$ cat config.mk
export PLATFORM = ihp-sg13g2
export DESIGN_NAME = uart_core_cfg
export DESIGN_NICKNAME = d
export VERILOG_FILES = /design/src/rtl/uart_pkg.sv /design/src/rtl/sync_fifo.sv /design/src/rtl/uart_core_cfg.sv
export SDC_FILE = /design/constraint.sdc
export NUM_CORES = 1
export LEC_CHECK = 0
export BUFFER_PORTS_ARGS = -buffer_cell sg13g2_buf_2
export CAP_MARGIN = 20
export CORE_ASPECT_RATIO = 1.4
export CORE_MARGIN = 20
export CORE_UTILIZATION = 66
export DETAILED_ROUTE_END_ITERATION = 10
export PLACE_DENSITY = 0.88
export SLEW_MARGIN = 20
export SYNTH_ARGS = -nofsm -noshare
export SYNTH_HDL_FRONTEND = slang
export SYNTH_SLANG_ARGS = --single-unit
$ cat constraint.sdc
create_clock -name clk -period 3.1 [get_ports clk]
set_clock_uncertainty 0.1 [all_clocks]
set_input_delay 0.31 -clock clk [delete_from_list [all_inputs] [get_ports clk]]
set_output_delay 0.31 -clock clk [all_outputs]
set_load 0.03 [all_outputs]
$ cat src/rtl/uart_pkg.sv
// Shared types, constants and helpers for the configurable UART.
package uart_pkg;

   localparam int unsigned OVERSAMPLE = 16;
   localparam int unsigned MID_SAMPLE = 8;

   typedef enum logic [2:0] {
      TxIdle,
      TxStart,
      TxData,
      TxParity,
      TxStop1,
      TxStop2
   } tx_state_e;

   typedef enum logic [2:0] {
      RxIdle,
      RxStart,
      RxData,
      RxParity,
      RxStop
   } rx_state_e;

   // Index of the last data bit (width - 1), width = 5 + bits clipped to max_bits.
   function automatic logic [2:0] char_last(input logic [1:0] bits, input int unsigned max_bits);
      int unsigned last;
      last = 32'd4 + 32'(bits);
      if (last > max_bits - 1) last = max_bits - 1;
      return last[2:0];
   endfunction

   // XOR of data bits 0..last, inverted for odd parity.
   function automatic logic calc_parity(input logic [7:0] data, input logic [2:0] last,
                                        input logic odd);
      logic p;
      p = odd;
      for (int i = 0; i < 8; i++) begin
         if (i <= int'(last)) p ^= data[i];
      end
      return p;
   endfunction

endpackage

$ cat src/rtl/sync_fifo.sv
// Synchronous show-ahead FIFO with occupancy output. Push while full is only
// accepted together with a pop; pop while empty is ignored.
module sync_fifo #(
   parameter int unsigned WIDTH = 8,
   parameter int unsigned DEPTH = 16
) (
   input  logic                     clk,
   input  logic                     rst,
   input  logic                     wr_en,
   input  logic [WIDTH-1:0]         wr_data,
   input  logic                     rd_en,
   output logic [WIDTH-1:0]         rd_data,
   output logic                     full,
   output logic                     empty,
   output logic [$clog2(DEPTH):0]   level
);

   localparam int unsigned AW = $clog2(DEPTH);

   logic [WIDTH-1:0] mem_q [DEPTH];
   logic [AW-1:0]    wr_ptr_q, rd_ptr_q;
   logic [AW:0]      level_q, level_d;
   logic             do_wr, do_rd;

   assign full  = (level_q == (AW + 1)'(DEPTH));
   assign empty = (level_q == '0);
   assign level = level_q;
   assign do_wr = wr_en & (~full | rd_en);
   assign do_rd = rd_en & ~empty;
   // Empty reads as zero so the head never exposes stale storage.
   assign rd_data = empty ? '0 : mem_q[rd_ptr_q];

   // Occupancy next-state.
   always_comb begin
      level_d = level_q;
      unique case ({do_wr, do_rd})
         2'b10:   level_d = level_q + 1'b1;
         2'b01:   level_d = level_q - 1'b1;
         default: level_d = level_q;
      endcase
   end

   // Pointers wrap naturally since DEPTH is a power of two.
   always_ff @(posedge clk) begin
      if (rst) begin
         wr_ptr_q <= '0;
         rd_ptr_q <= '0;
         level_q  <= '0;
      end else begin
         if (do_wr) wr_ptr_q <= wr_ptr_q + 1'b1;
         if (do_rd) rd_ptr_q <= rd_ptr_q + 1'b1;
         level_q <= level_d;
      end
   end

   // Storage array, no reset needed.
   always_ff @(posedge clk) begin
      if (do_wr) mem_q[wr_ptr_q] <= wr_data;
   end

endmodule

$ cat src/rtl/uart_core_cfg.sv
// Runtime-configurable UART: shared 16x tick, TX/RX FSMs, FIFOs, sticky RX errors.
module uart_core_cfg
   import uart_pkg::*;
#(
   parameter int unsigned DATA_BITS  = 8,
   parameter int unsigned FIFO_DEPTH = 16,
   parameter int unsigned DIV_WIDTH  = 16
) (
   input  logic                          clk,
   input  logic                          rst,
   input  logic [DIV_WIDTH-1:0]          baud_div,
   input  logic [1:0]                    cfg_bits,
   input  logic                          cfg_par_en,
   input  logic                          cfg_par_odd,
   input  logic                          cfg_stop2,
   input  logic [DATA_BITS-1:0]          tx_data,
   input  logic                          tx_wr_en,
   output logic                          tx_full,
   output logic [$clog2(FIFO_DEPTH):0]   tx_level,
   output logic                          tx_busy,
   output logic                          tx,
   input  logic                          rx,
   input  logic                          rx_rd_en,
   output logic [DATA_BITS-1:0]          rx_data,
   output logic                          rx_empty,
   output logic [$clog2(FIFO_DEPTH):0]   rx_level,
   input  logic                          err_clr,
   output logic                          frame_err,
   output logic                          parity_err,
   output logic                          overrun
);

   localparam logic [3:0] OS_LAST  = 4'(OVERSAMPLE - 1);
   localparam logic [3:0] MID_LAST = 4'(MID_SAMPLE - 1);

   // ---------------- tick generator ----------------
   logic [DIV_WIDTH-1:0] div_cnt_q;
   logic                 tick;

   // >= rather than == so a smaller divisor written mid-count cannot stall the counter.
   assign tick = (div_cnt_q >= baud_div);

   // Free-running divider shared by TX and RX.
   always_ff @(posedge clk) begin
      if (rst)       div_cnt_q <= '0;
      else if (tick) div_cnt_q <= '0;
      else           div_cnt_q <= div_cnt_q + 1'b1;
   end

   logic [2:0] cfg_last;
   assign cfg_last = char_last(cfg_bits, DATA_BITS);

   // ---------------- TX ----------------
   logic [DATA_BITS-1:0] tx_fifo_data;
   logic                 tx_fifo_empty, tx_pop;
   tx_state_e            tx_state_q;
   logic [3:0]           tx_os_q;
   logic [2:0]           tx_bit_q, tx_last_q;
   logic [DATA_BITS-1:0] tx_shift_q;
   logic                 tx_par_en_q, tx_stop2_q, tx_par_q, tx_armed_q, tx_q, tx_busy_q;
   logic                 tx_bit_done;

   sync_fifo #(.WIDTH(DATA_BITS), .DEPTH(FIFO_DEPTH)) u_tx_fifo (
      .clk     (clk),
      .rst     (rst),
      .wr_en   (tx_wr_en),
      .wr_data (tx_data),
      .rd_en   (tx_pop),
      .rd_data (tx_fifo_data),
      .full    (tx_full),
      .empty   (tx_fifo_empty),
      .level   (tx_level)
   );

   // Pop is tick-aligned so the start bit always begins on the following tick.
   assign tx_pop      = (tx_state_q == TxIdle) & tick & ~tx_fifo_empty;
   assign tx_bit_done = tick & tx_armed_q & (tx_os_q == OS_LAST);
   assign tx          = tx_q;
   assign tx_busy     = tx_busy_q;

   // TX frame sequencer; tx and tx_busy are registered here.
   always_ff @(posedge clk) begin
      if (rst) begin
         tx_state_q  <= TxIdle;
         tx_os_q     <= '0;
         tx_bit_q    <= '0;
         tx_last_q   <= '0;
         tx_shift_q  <= '0;
         tx_par_en_q <= 1'b0;
         tx_stop2_q  <= 1'b0;
         tx_par_q    <= 1'b0;
         tx_armed_q  <= 1'b0;
         tx_q        <= 1'b1;
         tx_busy_q   <= 1'b0;
      end else begin
         // 4-bit oversample counter wraps to 0 on each bit boundary.
         if (tx_state_q != TxIdle && tx_armed_q && tick) tx_os_q <= tx_os_q + 1'b1;
         unique case (tx_state_q)
            TxIdle: begin
               if (tx_pop) begin
                  tx_shift_q  <= tx_fifo_data;
                  tx_last_q   <= cfg_last;
                  tx_par_q    <= calc_parity(8'(tx_fifo_data), cfg_last, cfg_par_odd);
                  tx_par_en_q <= cfg_par_en;
                  tx_stop2_q  <= cfg_stop2;
                  tx_os_q     <= '0;
                  tx_armed_q  <= 1'b0;
                  tx_busy_q   <= 1'b1;
                  tx_state_q  <= TxStart;
               end
            end
            TxStart: begin
               if (tick && !tx_armed_q) begin
                  tx_armed_q <= 1'b1;
                  tx_q       <= 1'b0;
               end else if (tx_bit_done) begin
                  tx_q       <= tx_shift_q[0];
                  tx_shift_q <= tx_shift_q >> 1;
                  tx_bit_q   <= '0;
                  tx_state_q <= TxData;
               end
            end
            TxData: begin
               if (tx_bit_done) begin
                  if (tx_bit_q == tx_last_q) begin
                     tx_q       <= tx_par_en_q ? tx_par_q : 1'b1;
                     tx_state_q <= tx_par_en_q ? TxParity : TxStop1;
                  end else begin
                     tx_bit_q   <= tx_bit_q + 1'b1;
                     tx_q       <= tx_shift_q[0];
                     tx_shift_q <= tx_shift_q >> 1;
                  end
               end
            end
            TxParity: begin
               if (tx_bit_done) begin
                  tx_q       <= 1'b1;
                  tx_state_q <= TxStop1;
               end
            end
            TxStop1: begin
               if (tx_bit_done) begin
                  if (tx_stop2_q) begin
                     tx_state_q <= TxStop2;
                  end else begin
                     tx_busy_q  <= 1'b0;
                     tx_state_q <= TxIdle;
                  end
               end
            end
            TxStop2: begin
               if (tx_bit_done) begin
                  tx_busy_q  <= 1'b0;
                  tx_state_q <= TxIdle;
               end
            end
            default: tx_state_q <= TxIdle;
         endcase
      end
   end

   // ---------------- RX ----------------
   logic                 rx_meta_q, rx_sync_q, rx_prev_q, rx_fall;
   rx_state_e            rx_state_q;
   logic [3:0]           rx_os_q;
   logic [2:0]           rx_bit_q, rx_last_q;
   logic [DATA_BITS-1:0] rx_shift_q;
   logic                 rx_par_en_q, rx_par_odd_q, rx_par_bit_q;
   logic                 rx_sample, rx_push, rx_fifo_full;
   logic                 set_frame, set_parity, set_overrun;

   // Two-flop synchroniser plus a delayed copy for edge detection.
   always_ff @(posedge clk) begin
      if (rst) begin
         rx_meta_q <= 1'b1;
         rx_sync_q <= 1'b1;
         rx_prev_q <= 1'b1;
      end else begin
         rx_meta_q <= rx;
         rx_sync_q <= rx_meta_q;
         rx_prev_q <= rx_sync_q;
      end
   end

   assign rx_fall = rx_prev_q & ~rx_sync_q;

   // Sample point: tick 8 of the start bit, then every 16 ticks (mid-bit).
   always_comb begin
      rx_sample = 1'b0;
      if (tick) begin
         if (rx_state_q == RxStart)     rx_sample = (rx_os_q == MID_LAST);
         else if (rx_state_q != RxIdle) rx_sample = (rx_os_q == OS_LAST);
      end
   end

   assign rx_push     = (rx_state_q == RxStop) & rx_sample;
   assign set_frame   = rx_push & ~rx_sync_q;
   assign set_parity  = rx_push & rx_par_en_q &
                        (rx_par_bit_q != calc_parity(8'(rx_shift_q), rx_last_q, rx_par_odd_q));
   assign set_overrun = rx_push & rx_fifo_full;

   // RX frame sequencer.
   always_ff @(posedge clk) begin
      if (rst) begin
         rx_state_q   <= RxIdle;
         rx_os_q      <= '0;
         rx_bit_q     <= '0;
         rx_last_q    <= '0;
         rx_shift_q   <= '0;
         rx_par_en_q  <= 1'b0;
         rx_par_odd_q <= 1'b0;
         rx_par_bit_q <= 1'b0;
      end else begin
         if (rx_state_q != RxIdle && tick) rx_os_q <= rx_os_q + 1'b1;
         unique case (rx_state_q)
            RxIdle: begin
               if (rx_fall) begin
                  rx_os_q      <= '0;
                  rx_last_q    <= cfg_last;
                  rx_par_en_q  <= cfg_par_en;
                  rx_par_odd_q <= cfg_par_odd;
                  rx_shift_q   <= '0;
                  rx_state_q   <= RxStart;
               end
            end
            RxStart: begin
               if (rx_sample) begin
                  // Realign so later samples land mid-bit.
                  rx_os_q  <= '0;
                  rx_bit_q <= '0;
                  rx_state_q <= rx_sync_q ? RxIdle : RxData;
               end
            end
            RxData: begin
               if (rx_sample) begin
                  rx_shift_q[rx_bit_q] <= rx_sync_q;
                  if (rx_bit_q == rx_last_q) rx_state_q <= rx_par_en_q ? RxParity : RxStop;
                  else                       rx_bit_q   <= rx_bit_q + 1'b1;
               end
            end
            RxParity: begin
               if (rx_sample) begin
                  rx_par_bit_q <= rx_sync_q;
                  rx_state_q   <= RxStop;
               end
            end
            RxStop: begin
               if (rx_sample) rx_state_q <= RxIdle;
            end
            default: rx_state_q <= RxIdle;
         endcase
      end
   end

   sync_fifo #(.WIDTH(DATA_BITS), .DEPTH(FIFO_DEPTH)) u_rx_fifo (
      .clk     (clk),
      .rst     (rst),
      .wr_en   (rx_push & ~rx_fifo_full),
      .wr_data (rx_shift_q),
      .rd_en   (rx_rd_en),
      .rd_data (rx_data),
      .full    (rx_fifo_full),
      .empty   (rx_empty),
      .level   (rx_level)
   );

   // Sticky error flags; a new error wins over a same-cycle clear.
   always_ff @(posedge clk) begin
      if (rst) begin
         frame_err  <= 1'b0;
         parity_err <= 1'b0;
         overrun    <= 1'b0;
      end else begin
         frame_err  <= (frame_err  & ~err_clr) | set_frame;
         parity_err <= (parity_err & ~err_clr) | set_parity;
         overrun    <= (overrun    & ~err_clr) | set_overrun;
      end
   end

endmodule

==> summary.md <==
| Metric | Value |
|---|---|
| Internal power | `9535 uW` |
| CP required | `around 3.2 ns` |
| Inserted Clock Buffers | `55` |
| Critical Path Source Type | `flop` |
| Non-filler instance count after layout | `between 1,500 and 2,000` |
| Synth Cell Area | `0.03346 mm2` |
| Crit end category | `flop` |
| ANT cells | `0` |
| Cells along the critical path | `nor2b_2 > o21ai_1 > a221oi_1 > o21ai_1 > a221oi_1 > o21ai_1 > buf_1 > nor3_1 > mux2_1` |
| Most used DFF post-synth | `dfrbpq_1` |
| Clock share of power | `0.335` |
| Ports | `60` |
| Sequential cell area | `0.01778 mm2` |
| Via Count | `roughly 12,000` |
| Worst VDD drop | `between 0.003 and 0.004 V` |
| Slowest CP cell | `nor3_1` |
| Synthesized flop and latch total | `approximately 360` |
| Post-synthesis sequential area ratio | `0.5315` |
| TritonCTS clock tree | `built` |
| Vias in the first global route | `around 12,000` |
| Tapcell Cnt | `0` |
| Row count | `slightly below 70` |
| Hold violation count in the final report | `0` |
| Post-CTS Hold Fix Bufs | `0` |
| Setup violators final | `0` |
| Share of layout cells above drive strength 1 | `0.07380` |
| Max Slew Vio Count | `0` |
| R2R Setup Slk | `roughly 0.46 ns` |
| Relative slew slack | `0.6632` |
| Pins over their fanout limit | `0` |
| Post-CTS Setup Repair Bufs | `0` |
| Syn Area/Cell | `22.03 um2` |
| Initial Util | `0.6749` |
| PostCTS Resize Cnt | `0` |
| Worst Hold Class | `in -> reg` |
| Cell variety after synth | `36` |
| Max Cap Violations | `0` |
| Min-delay src | `rx` |
| Vias per inst | `6.338` |
| Seq pwr share | `0.590` |
| Area of the multi-input gates | `0.01366 mm2` |
| Status | `complete, no violations` |
| Fillers | `roughly 1,800` |
| Cells after synthesis | `1,519` |
| Clk buf depth | `3` |
| Largest family of logic cells by synthesized area | `multiplexers` |
| Tcrit/Tclk final | `0.8526` |
| Fin crit period | `around 2.6 ns` |
| Nets | `a little under 2,000` |
| Multiplexer share of the synthesized area | `0.2390` |
| Largest net degree at the start of global routing | `9` |
| Pwr Density | `between 200 and 300 mW/mm2` |
| Root Driver | `buf_8` |
| Die W | `between 200 and 250 um` |
| IO Port Bufs | `59` |
| DIE HEIGHT | `about 300 um` |
| Net Sw Power | `about 1900 uW` |
| Switching share of power | `0.1626` |
| Hold endpoint | `rx_meta_q$_SDFF_PP1_` |
| Core Region | `0.04958 mm2` |
| Combinational share of power | `0.075` |
| Simple-Gate Fraction of Synth Area | `0.09886` |
| Lkg Pwr | `between 0.9 and 1 uW` |
| Worst-skew pair later-pin latency | `about 0.32 ns` |
| Routed Antenna Nets | `0` |
| Most used cell, CP | `o21ai_1` |
| Hold Path Depth | `2` |
| Reg2reg start | `div_cnt_q[3]$_SDFF_PP0_` |
| Number of clock sinks | `363` |
| Post-synthesis compound-gate area fraction | `0.04407` |
| Critical path data arrival time | `2.74 ns` |
| Actual slew at the worst max-slew pin | `about 0.84 ns` |
| Gr ovfl total | `0` |
| Crit Path Class | `reg -> reg` |
| Reg2reg end | `u_tx_fifo.mem_q[13][4]$_DFFE_PP_` |
| CTS clk-pin slew, worst paths | `roughly 0.03 ns` |
| Max incr delay on CP | `approximately 0.63 ns` |
| XOR/XNOR Fraction of Synth Area | `0.02646` |
| Dpl hpwl | `about 43,000 um` |
| Worst r2r path cells | `9` |
| Layout area overhead | `13.83%` |
| Unrepaired setup endpoints after global routing | `no` |
| Fmax | `~380 MHz` |
| Dpl cells | `1,866` |
| Ys Warns | `1` |
| Pre-antenna DRT Iters | `4` |
| Total die area | `0.07056 mm2` |
| Setup TNS | `0 ns` |
| CTS H-tree lvls | `3` |
| Total track usage | `0.1052` |
| Initial DRC count | `a little under 900` |
| # DRC | `0` |
| Final WL | `about 57,000 um` |
| First-pass GRT wire length | `between 80,000 and 90,000 um` |
| Initial antenna violation count | `0` |
| WL per Instance | `29.48 um` |
| Critical Path Fanout Max | `8` |
| GP Congestion | `roughly 0.47` |
==> Yosys cell counts (24+ instances only) <==
cell,number,area share
dfrbpq_1,363,0.53
mux2_1,269,0.15
buf_1,115,0.025
nor2_1,83,0.018
mux4_1,76,0.087
nand2_1,71,0.015
a21oi_1,52,0.014
o21ai_1,45,0.012
buf_2,42,0.011
nor2b_1,41,0.011
xnor2_1,37,0.016
nor3_1,36,0.0098
nand2b_1,32,0.0087
nand3_1,31,0.0084
inv_1,28,0.0046
buf_4,26,0.011
xor2_1,24,0.010
==> kinds of logic (layout without fill, tap and decap cells) <==
| group | count (synthesis) | in the layout |
|---|---|---|
| simple gates | 372 | 372 |
| flops | 363 | 363 |
| mux | 356 | 356 |
| xor+xnor | 61 | 61 |
| buf+inv | 222 | 265 |
| compound gates | 144 | 144 |
| other cells | 1 | 363 |
==> worst max path at each step <==
| stage | startpoint | endpoint | slack, ns | depth (start not counted) |
|---|---|---|---|---|
| after global placement | baud_div[14] | u_tx_fifo.mem_q[13][1]$_DFFE_PP_ | 0.49 | 9 |
| final | div_cnt_q[3]$_SDFF_PP0_ | u_tx_fifo.mem_q[13][4]$_DFFE_PP_ | 0.46 | 9 |
| after detailed placement | baud_div[14] | u_tx_fifo.mem_q[13][4]$_DFFE_PP_ | 0.40 | 9 |
| after floorplan | baud_div[14] | u_rx_fifo.mem_q[14][0]$_DFFE_PP_ | 1.29 | 11 |
| after CTS | div_cnt_q[3]$_SDFF_PP0_ | u_tx_fifo.mem_q[13][4]$_DFFE_PP_ | 0.47 | 9 |
| after global routing | div_cnt_q[3]$_SDFF_PP0_ | u_tx_fifo.mem_q[13][4]$_DFFE_PP_ | 0.27 | 9 |
==> power by group through the flow <==
stage / Sequential [uW] / Clock (uW) / Combinational, uW
after global placement: 6760 / 0 / 811
after floorplan: 6730 / 0 / 679
after detailed placement: 6770 / 0 / 835
final: 6720 / 3810 / 856
after global routing: 6740 / 3990 / 926
after CTS: 6720 / 3840 / 847
==> worst max-delay path: cells and delay by family, from the launching register on <==
family,cells,cell delay (ns)
compound gates,5,0.94
simple gates,2,0.78
mux,1,0.29
flops,1,0.23
buf+inv,1,0.19
==> metal layers <==
layer   vias to the layer above  global-route usage  routed length (um)  part of all wire
Metal5                        -                   0                   0                 0
Metal4                        0            0.005183                2934             0.052
Metal3                      447              0.1247               18990              0.33
Metal2                     5616              0.3095               34780              0.61
Metal1                     6132                   -                   -                 -
==> registers in the layout, indices dropped and copies added, names as in the netlist, 3 cells and up, named ones only <==
signal              count
rx_state_q              3
u_tx_fifo.rd_ptr_q      4
u_tx_fifo.level         5
u_rx_fifo.wr_ptr_q      4
rx_last_q               3
u_tx_fifo.mem_q       128
rx_shift_q              8
tx_os_q                 4
div_cnt_q              16
u_tx_fifo.wr_ptr_q      4
u_rx_fifo.rd_ptr_q      4
u_rx_fifo.level         5
tx_last_q               3
tx_state_q              3
rx_bit_q                3
u_rx_fifo.mem_q       128
tx_bit_q                3
tx_shift_q              8
rx_os_q                 4
==> placed cells by master (no fill, tap or decap) <==
cell | synthesis | layout
a21o_1 | 18 | 18
nor4_2 | 5 | 5
and3_1 | 7 | 7
buf_2 | 42 | 61
and2_1 | 16 | 16
buf_16 | 0 | 49
buf_8 | 11 | 9
tiehi | 1 | 363
nand3b_1 | 3 | 3
mux2_2 | 11 | 11
nor2_1 | 83 | 83
a21oi_2 | 3 | 3
inv_1 | 28 | 28
nor4_1 | 7 | 7
nand4_1 | 18 | 18
o21ai_1 | 45 | 45
dfrbpq_1 | 363 | 363
xor2_1 | 24 | 24
buf_1 | 115 | 117
nor2b_2 | 2 | 2
mux2_1 | 269 | 269
a22oi_1 | 15 | 15
nand2b_1 | 32 | 32
or4_1 | 1 | 1
nand3_1 | 31 | 31
nor2b_1 | 41 | 41
and4_1 | 6 | 6
nor3_1 | 36 | 36
a21oi_1 | 52 | 52
buf_4 | 26 | 1
or2_1 | 8 | 8
mux4_1 | 76 | 76
or3_1 | 4 | 4
xnor2_1 | 37 | 37
nand2_1 | 71 | 71
nor3_2 | 1 | 1
a221oi_1 | 11 | 11
==> layout make-up <==
type / count / share of cell area
Sequential cell: 363 / 0.4669
Multi-Input combinational cell: 933 / 0.3588
Tie cell: 363 / 0.06917
Clock buffer: 58 / 0.06393
Timing Repair Buffer: 179 / 0.03721
Inverter: 28 / 0.004002
==> metrics by stage <==
step                      cell area (um2)  hold slack, ns  total power (uW)  utilization  setup slack [ns]
after floorplan                     36090          0.1665              7414            -             1.289
after global placement              35650          0.1707              7572       0.7191            0.4942
after detailed placement            35650          0.1686              7607       0.7191            0.4026
after CTS                           38090         0.05121             11400       0.7682            0.4686
after global routing                38090         0.04491             11660       0.7682            0.2725
final                               38090         0.08428             11390       0.7682            0.4571
No activity file was read; power rests on OpenSTA's default activity.
